==> src/rtl/serial_rx_pkg.sv <==
// Shared definitions for the serial parity receiver.
//   rx_state_t  : receiver FSM states
//   bcnt_width  : width of the data-bit counter for a given word width
package serial_rx_pkg;

  typedef enum logic [2:0] {
    IDLE   = 3'd0,
    DATA   = 3'd1,
    PARITY = 3'd2,
    STOP   = 3'd3,
    DONE   = 3'd4
  } rx_state_t;

  function automatic int bcnt_width(input int data_w);
    return $clog2(data_w + 1);
  endfunction

endpackage

==> src/rtl/serial_parity_rx_parity_acc.sv <==
// parity_acc: running XOR accumulator, the receive-side twin of the serial
// parity generator.
//   clk, rst_n : clock, asynchronous active-low reset (clears parity to 0)
//   i_init     : load INIT_VAL (seed for even/odd parity); wins over i_en
//   i_en       : fold i_bit into the running parity
//   i_bit      : serial data bit
//   o_parity   : current accumulated parity
module parity_acc #(
  parameter int INIT_VAL = 0
) (
  input  logic clk,
  input  logic rst_n,
  input  logic i_init,
  input  logic i_en,
  input  logic i_bit,
  output logic o_parity
);

  logic r_parity;

  always_ff @(posedge clk or negedge rst_n) begin
    if (!rst_n) begin
      r_parity <= 1'b0;
    end else if (i_init) begin
      r_parity <= (INIT_VAL != 0);
    end else if (i_en) begin
      r_parity <= r_parity ^ i_bit;
    end
  end

  assign o_parity = r_parity;

endmodule

==> src/rtl/serial_parity_rx.sv <==
// serial_parity_rx: deframes start / DATA_W data bits (LSB first) / parity /
// stop into parallel words, flags parity and framing errors and counts
// errored frames in a saturating counter.
//   clk, rst_n     : clock, asynchronous active-low reset
//   i_sin          : serial line, idle high
//   i_bit_en       : sample strobe; the line is consumed only when high
//   i_clr_cnt      : synchronous clear of o_err_count (beats an increment)
//   o_data_out     : last received word (held until the next frame)
//   o_data_valid   : one-cycle pulse per completed frame
//   o_parity_err   : parity mismatch for the frame flagged by o_data_valid
//   o_frame_err    : stop bit was 0 for the frame flagged by o_data_valid
//   o_busy         : receiver is not in IDLE
//   o_err_count    : number of errored frames, saturating
//   o_dbg_state    : current FSM state (rx_state_t encoding)
//
// Output protocol: there is no back-pressure. o_data_valid is high for
// exactly one clock per frame; o_data_out/o_parity_err/o_frame_err are
// valid in that clock and hold their value until the next pulse.
module serial_parity_rx
  import serial_rx_pkg::*;
#(
  parameter int DATA_W     = 8,
  parameter int ODD_PARITY = 0,
  parameter int CNT_W      = 8
) (
  input  logic              clk,
  input  logic              rst_n,
  input  logic              i_sin,
  input  logic              i_bit_en,
  input  logic              i_clr_cnt,
  output logic [DATA_W-1:0] o_data_out,
  output logic              o_data_valid,
  output logic              o_parity_err,
  output logic              o_frame_err,
  output logic              o_busy,
  output logic [CNT_W-1:0]  o_err_count,
  output logic [2:0]        o_dbg_state
);

  localparam int BCNT_W = bcnt_width(DATA_W);
  localparam logic [BCNT_W-1:0] LAST_BIT = BCNT_W'(DATA_W - 1);

  rx_state_t          r_state;
  logic [DATA_W-1:0]  r_shift;
  logic [BCNT_W-1:0]  r_bcnt;
  logic               r_perr;
  logic               r_ferr;
  logic [CNT_W-1:0]   r_err_count;
  logic               w_parity;
  logic               w_acc_init;
  logic               w_acc_en;

  // Seed the accumulator on the start bit so that a correct frame leaves
  // running parity XOR received parity bit equal to 0.
  assign w_acc_init = i_bit_en && (r_state == IDLE) && !i_sin;
  assign w_acc_en   = i_bit_en && (r_state == DATA);

  parity_acc #(
    .INIT_VAL (ODD_PARITY)
  ) u_parity_acc (
    .clk      (clk),
    .rst_n    (rst_n),
    .i_init   (w_acc_init),
    .i_en     (w_acc_en),
    .i_bit    (i_sin),
    .o_parity (w_parity)
  );

  always_ff @(posedge clk or negedge rst_n) begin
    if (!rst_n) begin
      r_state      <= IDLE;
      r_shift      <= '0;
      r_bcnt       <= '0;
      r_perr       <= 1'b0;
      r_ferr       <= 1'b0;
      r_err_count  <= '0;
      o_data_out   <= '0;
      o_data_valid <= 1'b0;
      o_parity_err <= 1'b0;
      o_frame_err  <= 1'b0;
    end else begin
      o_data_valid <= 1'b0;
      if (i_clr_cnt) begin
        r_err_count <= '0;
      end
      case (r_state)
        IDLE: begin
          if (i_bit_en && !i_sin) begin
            r_state <= DATA;
            r_bcnt  <= '0;
          end
        end
        DATA: begin
          if (i_bit_en) begin
            // LSB arrives first, so shifting in at the MSB lands it at bit 0.
            r_shift <= {i_sin, r_shift[DATA_W-1:1]};
            r_bcnt  <= r_bcnt + 1'b1;
            if (r_bcnt == LAST_BIT) begin
              r_state <= PARITY;
            end
          end
        end
        PARITY: begin
          if (i_bit_en) begin
            r_perr  <= w_parity ^ i_sin;
            r_state <= STOP;
          end
        end
        STOP: begin
          if (i_bit_en) begin
            r_ferr  <= ~i_sin;
            r_state <= DONE;
          end
        end
        DONE: begin
          // Output cycle: runs regardless of i_bit_en; a start bit seen
          // here is dropped because the FSM is not yet back in IDLE.
          o_data_out   <= r_shift;
          o_parity_err <= r_perr;
          o_frame_err  <= r_ferr;
          o_data_valid <= 1'b1;
          r_state      <= IDLE;
          if (!i_clr_cnt && (r_perr || r_ferr) && (r_err_count != {CNT_W{1'b1}})) begin
            r_err_count <= r_err_count + 1'b1;
          end
        end
        default: r_state <= IDLE;
      endcase
    end
  end

  assign o_busy      = (r_state != IDLE);
  assign o_err_count = r_err_count;
  assign o_dbg_state = r_state;

endmodule

==> config.mk <==
export PLATFORM = ihp-sg13g2
export DESIGN_NAME = serial_parity_rx
export DESIGN_NICKNAME = d
export VERILOG_FILES = /design/src/rtl/serial_rx_pkg.sv /design/src/rtl/serial_parity_rx_parity_acc.sv /design/src/rtl/serial_parity_rx.sv
export SDC_FILE = /design/constraint.sdc
export NUM_CORES = 1
export LEC_CHECK = 0
export BUFFER_PORTS_ARGS = -buffer_cell sg13g2_buf_2
export CAP_MARGIN = 20
export CORE_MARGIN = 20
export CORE_UTILIZATION = 35
export CTS_CLUSTER_SIZE = 7
export DETAILED_ROUTE_END_ITERATION = 16
export GPL_ROUTABILITY_DRIVEN = 0
export MAX_ROUTING_LAYER = Metal4
export PLACE_DENSITY_LB_ADDON = 0.12
export SYNTH_ARGS = -nofsm -noshare
export SYNTH_HDL_FRONTEND = slang
export SYNTH_HIERARCHICAL = 1
export SYNTH_SLANG_ARGS = --single-unit
export TNS_END_PERCENT = 100
==> constraint.sdc <==
create_clock -name clk -period 1.1 [get_ports clk]
set_input_delay 0.11 -clock clk [delete_from_list [all_inputs] [get_ports clk]]
set_output_delay 0.11 -clock clk [all_outputs]
set_load 0.05 [all_outputs]
Word level (Yosys, flattened, before mapping) --
Cells that the tools add are included.
Operators by class: add/sub/neg operators 2, equality and inequality tests 11, muxes and demuxes 15, bitwise logic cells 2, reduce and logical (&&, ||, !) cells 18
Operator list (number):
- $mux 8 | 3
- $mux 3 | 5
- $pmux 3 s4 | 1
- $add 8x1->8 const B | 1
- $mux 4 | 2
- $ne 8x8->1 const B | 1
- $pmux 4 s2 | 1
- $eq 3x2->1 const B | 2
- $logic_and 1x1->1 | 6
- $ne 2x2->1 const B | 3
- $reduce_and 2->1 | 3
- $reduce_and 5->1 | 1
- $add 4x1->4 const B | 1
- $eq 4x3->1 const B | 1
- $ne 2x1->1 const B | 2
- $reduce_bool 2->1 | 2
- $eq 3x1->1 const B | 1
- $eq 3x3->1 const B | 1
- $logic_not 3->1 | 1
- $mux 1 | 3
- $reduce_and 3->1 | 1
- $reduce_bool 3->1 | 1
- $logic_not 1->1 | 2
- $logic_or 1x1->1 | 1
- other kinds (2) | 2
Word-level totals: bits in registers 37, output and inout bits 23

Longest topological paths before layout --
Gate-level depths: netlist of the first run.
depth after elaboration 5, depth in mapped cells 7, mapped depth without buffers 5

Cells and area by module --
The synthesis of the first run kept the hierarchy.
By module, submodules not included:
- serial_parity_rx | times used 1, cells an instance 148, area each 3001.0 um^2
- parity_acc | times used 1, cells an instance 5, area each 94.3 um^2

Worst setup path before layout of the first run --
No wires, ideal clock.
kind register to register, start register r_state[1] (netlist: o_dbg_state[1]), end register r_err_count[3] (netlist: o_err_count[3]), arrival time 1.119 ns, path slack -0.137 ns, stages on the path, launching flop included 6, path buffers 1, cells stage by stage dfrbpq_1 > buf_8 > or2_1 > nor4_2 > nand4_1 > mux2_1
On the way: cells in the longest elaborated chain, start to end 2
Ends and longest elaborated chain:
- start, declared | RTL line serial_parity_rx.sv:43 | rx_state_t r_state;
- start signal, assigned | RTL line serial_parity_rx.sv:71 | r_state <= IDLE;
- start signal, assigned | RTL line serial_parity_rx.sv:89 | r_state <= DATA;
- start signal, assigned | RTL line serial_parity_rx.sv:99 | r_state <= PARITY;
- $eq 3x3->1 | RTL line serial_parity_rx.sv:86 | case (r_state)
- $mux 8 | RTL line serial_parity_rx.sv:86
- end signal, assigned | RTL line serial_parity_rx.sv:124 | r_err_count <= r_err_count + 1'b1;
- end, declared | RTL line serial_parity_rx.sv:48 | logic [CNT_W-1:0] r_err_count;
No other way between the ends. A chain may end at the register's enable or synchronous reset.

Worst setup path in the final report of the first run --
start register r_state[0] (netlist: o_dbg_state[0]), end register r_err_count[3] (netlist: o_err_count[3])
The elaborated chain is that of the path after synthesis.

==> flow_summary_export.csv, run 1 <==
group,metric,value,unit
die,core.rowCount,24,
logic_synthesis,synth_area,0.003095,mm²
sta,tightest_slew,281.4,ps
drt,drt_pass1_iterations,4,
finish,syn2layout_area_growth,16.47,%
global_route,grt_pass1_wl,8222,µm
critical_path,crit_slowest_cell,"dfrbpq_1",
logic_synthesis,ys_ff_latch,37,
clocking,cts_sinks,37,
sta,rsz0062_at_grt,"no",
die,well_tap_count,0,
finish,n_fill_cell,518,
clocking,postCtsSetupBuffers,0,
power,power_density,1211,mW/mm²
logic_synthesis,synth_nets,158,
critical_path,crit_arrival,1130,ps
power,switching_share,0.2589,
sta,fin_crit,1027,ps
finish,drive_gt1_frac,0.2367,
logic_synthesis,synth.yosys.seq_area_share,0.5856,
drt,vias_per_cell,5.986,
critical_path,crit_type,"flop to flop",
power,internal_power,3.235,mW
logic_synthesis,synth_compound_area_frac,0.04982,
power,ir_worst_vdd,0.006390,V
sta,skew,4.608,ps
logic_synthesis,synth.distinct_cells,24,
power,p_clk_frac,0.153,
logic_synthesis,yosys.area.top_type,"dfrbpq_1",
worst_hold_path,min-delay-path-class,"primary input to asynchronous set/reset pin",
run,max_cap_viol_count,0,
critical_path,worst_setup_path_end_kind,"flop",
die,start_util,0.3645,
critical_path,crit_chain,"or2_1 -> nor4_2 -> buf_2 -> nand4_1 -> mux2_1",
status,status,"completed",
sta,slew_headroom,0.8878,
die,die-area,0.01797,mm²
clocking,ctsHtreeMaxLevel,3,
power,seqPwrFrac,0.598,
critical_path,path_delay_family,"simple AND/OR/NAND/NOR gates",
power,p_switching,1.130,mW
clocking,clock_latency,220,ps
critical_path,ff2ff_setup_slack,70,ps
sta,hold_slack,116.7,ps
sta,setup_viol_count_final,0,
drt,drc,0,
critical_path,cp_max_fo,8,
critical_path,cp_slowest_stage_delay,210,ps
die,io_pins,28,
finish,final_cell_mix,"buf_2 (30), dfrbpq_1 (30), mux2_1 (23)",
drt,via_count,1239,
logic_synthesis,synth_comb_area_leader,"simple AND/OR/NAND/NOR gates",
clocking,cts_buffers,9,
die,dieWidth,134.0,µm
placed_design,hpwl,3746,µm
logic_synthesis,syn_area_per_cell,20.23,µm²
sta,hold_viol,0,
drt,wl_per_cell,24.39,µm
critical_path,path_buf_inv,1,
global_route,grt_remaining_overflow,0,
placed_design,port_buffers,27,
global_route,grt_pass1_vias,1331,
clocking,cts_tree,"built",
logic_synthesis,yosys-top-cells-area,"dfrbpq_1 (59%), mux2_1 (13%), and4_1 (2.3%)",
drt,ant_nets,0,
power,pwr-share-comb,0.249,
global_route,antenna_found_initial,0,
sta,fin_crit_sh,0.9338,
clocking,cts.clk_slew.worst_paths,40,ps
global_route,track_usage,0.05953,
logic_synthesis,synthMuxAreaShare,0.1348,
sta,slew_violations,0,
power,p_leak,322.3,nW
drt,metal3_length,2300,µm
die,die_h,134.0,µm
drt,finalWirelength,5048,µm
logic_synthesis,synth_top_area_frac,0.5856,
clocking,cts.path.max_buffers,2,
logic_synthesis,ys.warnings.count,4,
logic_synthesis,syn_inst,153,
sta,drv_fanout,0,
drt,drtIter0Drc,100,
critical_path,start_kind,"flop",
die,core_area,0.008491,mm²
clocking,clockRootBuffer,"buf_4",
critical_path,critPathRequiredTime,1200,ps
global_route,grt_max_degree,9,
sta,fmax,0.9735,GHz
finish,layout.nets,207,
logic_synthesis,synthXorXnorAreaFrac,0.009379,
drt,wl_metal4,112,µm
drt,wl_metal2,2636,µm
power,power,4.365,mW
finish,diodes,0,
logic_synthesis,yosys.area_share.simple,0.1817,
-- final timing paths --
path / start / endpoint / depth (start not counted)
max in group asynchronous: rst_n / o_data_out[4]$_DFFE_PN0P_ / 3
min: rst_n / o_dbg_state[1]$_DFFE_PN0P_ / 1
max: o_dbg_state[0]$_DFFE_PN0P_ / o_err_count[3]$_DFF_PN0_ / 5
max reg2reg: o_dbg_state[0]$_DFFE_PN0P_ / o_err_count[3]$_DFF_PN0_ / 5
min in group clk: i_bit_en / o_dbg_state[0]$_DFFE_PN0P_ / 3
min reg2reg: r_shift[7]$_DFFE_PN0P_ / r_shift[7]$_DFFE_PN0P_ / 2
-- area by class of cell --
cell class | instances | area (µm²) | share of cell area
inverter | 11 | 59.88 | 0.01661
timing repair buffer | 44 | 381.0 | 0.1057
clock buffer | 13 | 159.7 | 0.04429
sequential | 37 | 1825 | 0.5063
multi-input combinational | 99 | 1163 | 0.3226
clock inverter | 3 | 16.33 | 0.004529
-- worst register-to-register path, stage by stage (launching register included) --
cell and delay (ps):
dfrbpq_1 210, or2_1 140, nor4_2 130, buf_2 140, nand4_1 140, mux2_1 160
-- layer usage --
layer | up-vias | share of wire | global-route usage
Metal3 | 18 | 0.46 | 0.06990
Metal5 | - | 0 | -
Metal4 | 0 | 0.022 | 0
Metal1 | 668 | - | -
Metal2 | 553 | 0.52 | 0.1052
-- synthesized netlist by cell type --
library cell and count:
and2_1 7, nor3_1 6, and4_1 5, xnor2_1 2, o21ai_1 5, a21o_1 2
nor2b_1 5, or2_1 2, nand4_1 5, buf_1 5, nor2_1 10, dfrbpq_1 37
mux2_1 23, nand3_1 4, nand2_2 1, a221oi_1 2, nor4_1 2, buf_8 1
nand2b_1 3, or3_1 1, nand2_1 7, inv_1 11, nor4_2 1, a21oi_1 6
-- power groups by stage --
stage	combinational (mW)	sequential, mW	clock [mW]
after global placement	1.08	2.63	0
after detailed placement	1.09	2.64	0
after global routing	1.18	2.66	0.748
final	1.08	2.61	0.669
after floorplan	0.539	2.89	0
after CTS	1.10	2.62	0.691
-- what timing repair did --
action                                  4_1_cts  5_1_grt
hold buffers                                  0        0
endpoints found under the setup margin        0        5
gates resized for setup                       0        1
-- cell families (layout without fill, tap and decap cells) --
| logic type | count (synthesis) | count (layout) |
|---|---|---|
| mux | 23 | 23 |
| buf+inv | 17 | 71 |
| simple gates | 59 | 59 |
| xor+xnor | 2 | 2 |
| compound gates | 15 | 15 |
| flops | 37 | 37 |
-- state kept, by name, indices dropped and copies added, names as in the netlist --
name and count:
o_parity_err 1, r_bcnt 4, r_ferr 1, o_frame_err 1, o_data_out 8, r_perr 1, u_parity_acc/o_parity 1, o_dbg_state 3
o_err_count 8, r_shift 8, o_data_valid 1
-- stage by stage --
step / setup slack [ps] / util / setup TNS (ps) / cells / cell area (µm²)
global route: 4.208 / 0.4246 / 0 / 207 / 3605
CTS: 28.49 / 0.4244 / 0 / 207 / 3603
finish: 72.83 / 0.4246 / 0 / 207 / 3605
global placement: 69.90 / 0.4036 / 0 / 191 / 3427
floorplan: -67.89 / - / -233.5 / 153 / 3114
detailed placement: 41.46 / 0.4036 / 0 / 191 / 3427
(Power assumes the default switching activity.)
==> inputs of run 2 (changes only) <==
--- a/config.mk
+++ b/config.mk
@@ -12,6 +12,7 @@
 export CTS_CLUSTER_SIZE = 7
 export DETAILED_ROUTE_END_ITERATION = 16
 export GPL_ROUTABILITY_DRIVEN = 0
+export GPL_TIMING_DRIVEN = 0
 export MAX_ROUTING_LAYER = Metal4
 export PLACE_DENSITY_LB_ADDON = 0.12
 export SYNTH_ARGS = -nofsm -noshare
==> run 2 against run 1 <==
  * Sequential power is essentially flat
  * Clock power is essentially flat
  * Count of clock-buffer cells in the layout stayed put
  * Power rose by 2.3%
  * Register-to-register slack lost 20 ps
  * Cell count grew 5.3%
==> flow_summary_export.csv, run 2 (same netlist as run 1, synthesis figures left out) <==
group,metric,value,unit
status,status,"completed",
sta,setup-tns-final,0,ps
drt,drc,0,
sta,skew,4.648,ps
critical_path,r2r-end,"o_err_count[5]$_DFF_PN0_",
critical_path,start_kind,"flop",
global_route,grt_pass1_vias,1325,
finish,diodes,0,
global_route,top_usage_layer,"Metal2",
finish,n_fill_cell,521,
power,power,4.466,mW
power,p_leak,315.3,nW
placed_design,hpwl,4016,µm
placed_design,port_buffers,27,
drt,metal3_length,2466,µm
drt,wl_metal4,8,µm
finish,final_cells,218,
worst_hold_path,min-delay-path-class,"primary input to flop",
clocking,cts_sinks,37,
critical_path,ff2ff_setup_slack,60,ps
global_route,grt_remaining_overflow,0,
sta,hold_viol,0,
drt,wl_per_cell,25.48,µm
clocking,cts_tree,"built",
finish,fin_area,0.003739,mm²
finish,mostFrequentLayoutCell,"buf_2",
critical_path,reg2reg_from,"o_dbg_state[1]$_DFFE_PN0P_",
sta,slew_violations,0,
finish,drive_gt1_frac,0.2661,
drt,drt_pass1_iterations,4,
drt,ant_nets,0,
global_route,track_usage,0.06400,
critical_path,rr_worst_depth,5,
die,dieWidth,134.0,µm
sta,fin_crit,1043,ps
die,well_tap_count,0,
die,core.rowCount,24,
drt,drtIter0Drc,53,
run,max_cap_viol_count,0,
sta,rsz0062_at_grt,"yes",
placed_design,dpl.cell_count,192,
sta,fin_crit_sh,0.9485,
sta,setup_viol_count_final,0,
die,start_util,0.3645,
global_route,antenna_found_initial,0,
die,die_h,134.0,µm
global_route,gr-usage-metal4,0,
sta,hold_slack,119.2,ps
critical_path,crit_arrival,1130,ps
sta,layout_setup_ws,56.65,ps
drt,wl_metal2,3079,µm
placed_design,dpl_cell_area,0.003446,mm²
finish,final_cell_mix,"buf_2 (32), dfrbpq_1 (29), buf_1 (23), mux2_1 (23), inv_1 (14)",
power,power_density,1194,mW/mm²
sta,drv_fanout,0,
sta,tightest_slew,276.4,ps
critical_path,cp_max_fo,6,
clocking,clock_latency,230,ps
global_route,grt_util_metal3,0.07150,
finish,utilization,0.4404,
clocking,cts.clk_slew.worst_paths,40,ps
finish,layout.nets,218,
placed_design,dp_slack,-350.4,ps
power,ir_worst_vdd,0.008050,V
drt,vias_per_cell,5.812,
global_route,grt_pass1_wl,8596,µm
clocking,clockRootBuffer,"buf_4",
finish,syn2layout_area_growth,20.81,%
drt,finalWirelength,5554,µm
die,io_pins,28,
global_route,metal2_usage,0.1180,
clocking,cts.path.max_buffers,2,
sta,slew_headroom,0.8898,
global_route,grt_max_degree,9,
critical_path,cp-startpoint,"o_dbg_state[1]$_DFFE_PN0P_",
critical_path,crit_type,"flop to flop",
sta,fmax,0.9585,GHz
drt,via_count,1267,
die,die-area,0.01797,mm²
critical_path,worst_setup_path_end_kind,"flop",
clocking,ctsHtreeMaxLevel,3,
critical_path,endpoint,"o_err_count[5]$_DFF_PN0_",
die,core_area,0.008491,mm²
clocking,cts_buffers,9,
critical_path,critPathRequiredTime,1190,ps
run 2: area by class of cell:
type | count | area, µm² | share of cell area
multi-input combinational | 99 | 1172 | 0.3134
clock buffer | 13 | 159.7 | 0.04270
sequential | 37 | 1827 | 0.4886
inverter | 11 | 59.88 | 0.01601
timing repair buffer | 51 | 469.9 | 0.1257
clock inverter | 3 | 16.33 | 0.004367
buffer | 4 | 34.47 | 0.009219
run 2: worst min-delay path by stage:
stage | from | end | slack (ps) | depth (start not counted)
floorplan | rst_n | o_data_out[0]$_DFFE_PN0P_ | 210 | 0
global placement | r_shift[7]$_DFFE_PN0P_ | r_shift[7]$_DFFE_PN0P_ | 290 | 2
detailed placement | r_shift[7]$_DFFE_PN0P_ | r_shift[7]$_DFFE_PN0P_ | 290 | 2
CTS | i_bit_en | o_dbg_state[0]$_DFFE_PN0P_ | 100 | 3
global route | i_bit_en | o_dbg_state[0]$_DFFE_PN0P_ | 100 | 3
finish | i_bit_en | o_dbg_state[0]$_DFFE_PN0P_ | 120 | 3
run 2: what timing repair did:
item / CTS / global route
hold endpoints to repair: 0 / 0
endpoints found under the setup margin: 26 / 8
setup buffers: 11 / 2
pin swaps: 6 / 5
hold buffers: 0 / 0
resized for setup: 12 / 5
run 2: power by group:
part / internal (mW) / total [mW] / switching [mW]
Sequential: 2.43 / 2.62 / 0.185
Combinational: 0.517 / 1.18 / 0.661
Clock: 0.348 / 0.669 / 0.321
run 2: critical path: stages, from the launching register on:
cell and delay [ps]:
dfrbpq_2 210, or2_1 120, nor4_2 160, buf_2 150
nand4_1 120, a221oi_1 150
run 2: layer usage:
| layer | share of wire | up-vias |
|---|---|---|
| Metal1 | - | 693 |
| Metal2 | 0.55 | 568 |
| Metal3 | 0.44 | 6 |
| Metal4 | 0.0014 | 0 |
| Metal5 | 0 | - |
==> inputs of run 3 (changes only) <==
==> constraint.sdc (replaced) <==
create_clock -name clk -period 1.2 [get_ports clk]
set_input_delay 0.12 -clock clk [delete_from_list [all_inputs] [get_ports clk]]
set_output_delay 0.12 -clock clk [all_outputs]
set_load 0.05 [all_outputs]
==> run 3 against run 2 <==
  * First-iteration DRC count increased by 21%
  * Wire length increased by 1.0%
  * Worst hold slack got worse by 3.5 ps
  * Power decreased by 8.8%
  * Final area increased by 0.24%
  * Maximum frequency decreased by 8.3%
  * Sequential power decreased by 8.4%
  * Critical path type unchanged
  * Largest cell class unchanged
  * Highest routed layer unchanged
==> flow_summary_export.csv, run 3 (same netlist as run 1, synthesis figures left out) <==
group,metric,value,unit
drt,wl_per_cell,25.86,µm
worst_hold_path,hold_start,"i_bit_en",
placed_design,dpl_cell_area,0.003431,mm²
sta,slew_violations,0,
die,core_area,0.008491,mm²
global_route,track_usage,0.06352,
clocking,cts_tree,"built",
finish,drive_gt1_frac,0.2488,
drt,ant_nets,0,
global_route,grt_remaining_overflow,0,
drt,drtIter0Drc,64,
sta,drv_fanout,0,
die,die-area,0.01797,mm²
global_route,grt_pass1_wl,8690,µm
worst_hold_path,hold_depth,3,
power,p_switching,1.065,mW
finish,syn2layout_area_growth,21.10,%
drt,vias_per_cell,6.028,
power,pwr-share-comb,0.271,
critical_path,rr_worst_depth,6,
die,start_util,0.3645,
critical_path,cp_max_fo,8,
clocking,cts.path.max_buffers,2,
finish,final_cell_mix,"dfrbpq_1 (35), buf_2 (33), mux2_1 (23)",
die,well_tap_count,0,
power,power_density,1087,mW/mm²
clocking,cts_buffers,9,
finish,layout.nets,221,
placed_design,hpwl,3987,µm
die,dieWidth,134.0,µm
power,switching_share,0.2614,
clocking,cts.clk_slew.worst_paths,40,ps
global_route,grt_pass1_vias,1322,
power,p_leak,314.4,nW
critical_path,r2r-end,"o_err_count[5]$_DFF_PN0_",
sta,fin_crit,1138,ps
drt,finalWirelength,5611,µm
die,io_pins,28,
critical_path,reg2reg_from,"o_dbg_state[1]$_DFFE_PN0P_",
sta,hold_viol,0,
sta,rsz0062_at_grt,"no",
critical_path,start_kind,"flop",
drt,drc,0,
critical_path,worst_setup_path_end_kind,"flop",
sta,fmax,0.8790,GHz
critical_path,crit_type,"flop to flop",
drt,drt_pass1_iterations,4,
placed_design,port_buffers,27,
placed_design,dpl.cell_count,192,
global_route,grt_max_degree,9,
critical_path,crit_arrival,1230,ps
power,p_clk_frac,0.141,
power,internal_power,3.008,mW
sta,skew,7.493,ps
run,max_cap_viol_count,0,
clocking,clock_latency,230,ps
sta,fin_crit_sh,0.9480,
drt,wl_metal4,14,µm
sta,setup_viol_count_final,0,
sta,tightest_slew,237.6,ps
worst_hold_path,min-delay-path-class,"primary input to flop",
global_route,antenna_found_initial,0,
drt,metal3_length,2433,µm
die,core.rowCount,24,
power,seqPwrFrac,0.588,
status,status,"completed",
clocking,ctsHtreeMaxLevel,3,
clocking,hold_buffers,0,
finish,fin_area,0.003749,mm²
finish,diodes,0,
drt,wl_metal2,3163,µm
power,ir_worst_vdd,0.007424,V
worst_hold_path,min_to,"o_dbg_state[0]$_DFFE_PN0P_",
clocking,cts_sinks,37,
critical_path,cp-startpoint,"o_dbg_state[1]$_DFFE_PN0P_",
finish,mostFrequentLayoutCell,"dfrbpq_1",
clocking,clockRootBuffer,"buf_4",
drt,via_count,1308,
critical_path,ff2ff_setup_slack,60,ps
critical_path,critPathRequiredTime,1290,ps
die,die_h,134.0,µm
sta,slew_headroom,0.9052,
finish,final_cells,217,
[run 3: cell type report]
cell class                      count  area (µm²)
Fill cell                         523        4743
Sequential cell                    37        1816
Multi-Input combinational cell     99        1178
Timing Repair Buffer               53       508.0
Clock buffer                        9       130.6
Inverter                           11       59.88
Buffer                              5       39.92
Clock inverter                      3       16.33
[run 3: metrics by stage]
| step | setup TNS [ps] | hold slack, ps | power [mW] | setup slack [ps] | util |
|---|---|---|---|---|---|
| floorplan | 0 | 217.0 | 3.133 | 0.003775 | - |
| global placement | -64.68 | 286.8 | 3.404 | -25.61 | 0.3938 |
| detailed placement | -3477 | 290.9 | 3.439 | -263.8 | 0.4041 |
| CTS | 0 | 107.6 | 4.067 | 2.938 | 0.4327 |
| global route | 0 | 117.1 | 4.264 | 3.491 | 0.4415 |
| finish | 0 | 115.7 | 4.073 | 62.38 | 0.4415 |
[run 3: how the worst max path moves through the flow]
stage	endpoint	slack [ps]	depth (start not counted)
after global routing	o_err_count[4]$_DFF_PN0_	3	6
after global placement	u_parity_acc/o_parity$_DFFE_PN0P_	-30	7
after CTS	o_err_count[4]$_DFF_PN0_	3	5
final	o_err_count[5]$_DFF_PN0_	60	6
after detailed placement	u_parity_acc/o_parity$_DFFE_PN0P_	-260	9
after floorplan	o_err_count[4]$_DFF_PN0_	0.004	5
[run 3: power by group through the flow]
stage	sequential (mW)	combinational (mW)	clock, mW
2_1_floorplan	2.64	0.489	0
3_3_place_gp	2.41	0.995	0
3_5_place_dp	2.42	1.02	0
4_1_cts	2.40	1.08	0.590
5_1_grt	2.44	1.19	0.636
6_report	2.40	1.10	0.574
[run 3: repair_timing]
| action | 4_1_cts | 5_1_grt |
|---|---|---|
| pin swaps | 7 | 5 |
| hold endpoints to repair | 0 | 0 |
| gates resized for setup | 9 | 10 |
| endpoints found under the setup margin | 20 | 16 |
| setup buffers | 10 | 4 |
| gates cloned | 0 | 0 |
[run 3: per-layer routing]
layer	GRT usage	vias to the layer above	part of all wire
Metal1	-	691	-
Metal2	0.1233	609	0.56
Metal3	0.06631	8	0.43
Metal4	0	0	0.0025
Metal5	-	-	0
[run 3: critical path, stage by stage, from the launching register on]
cell,delay [ps]
dfrbpq_2,210
buf_16,90
or2_1,110
nor4_2,170
buf_2,150
nand4_1,110
a221oi_1,160
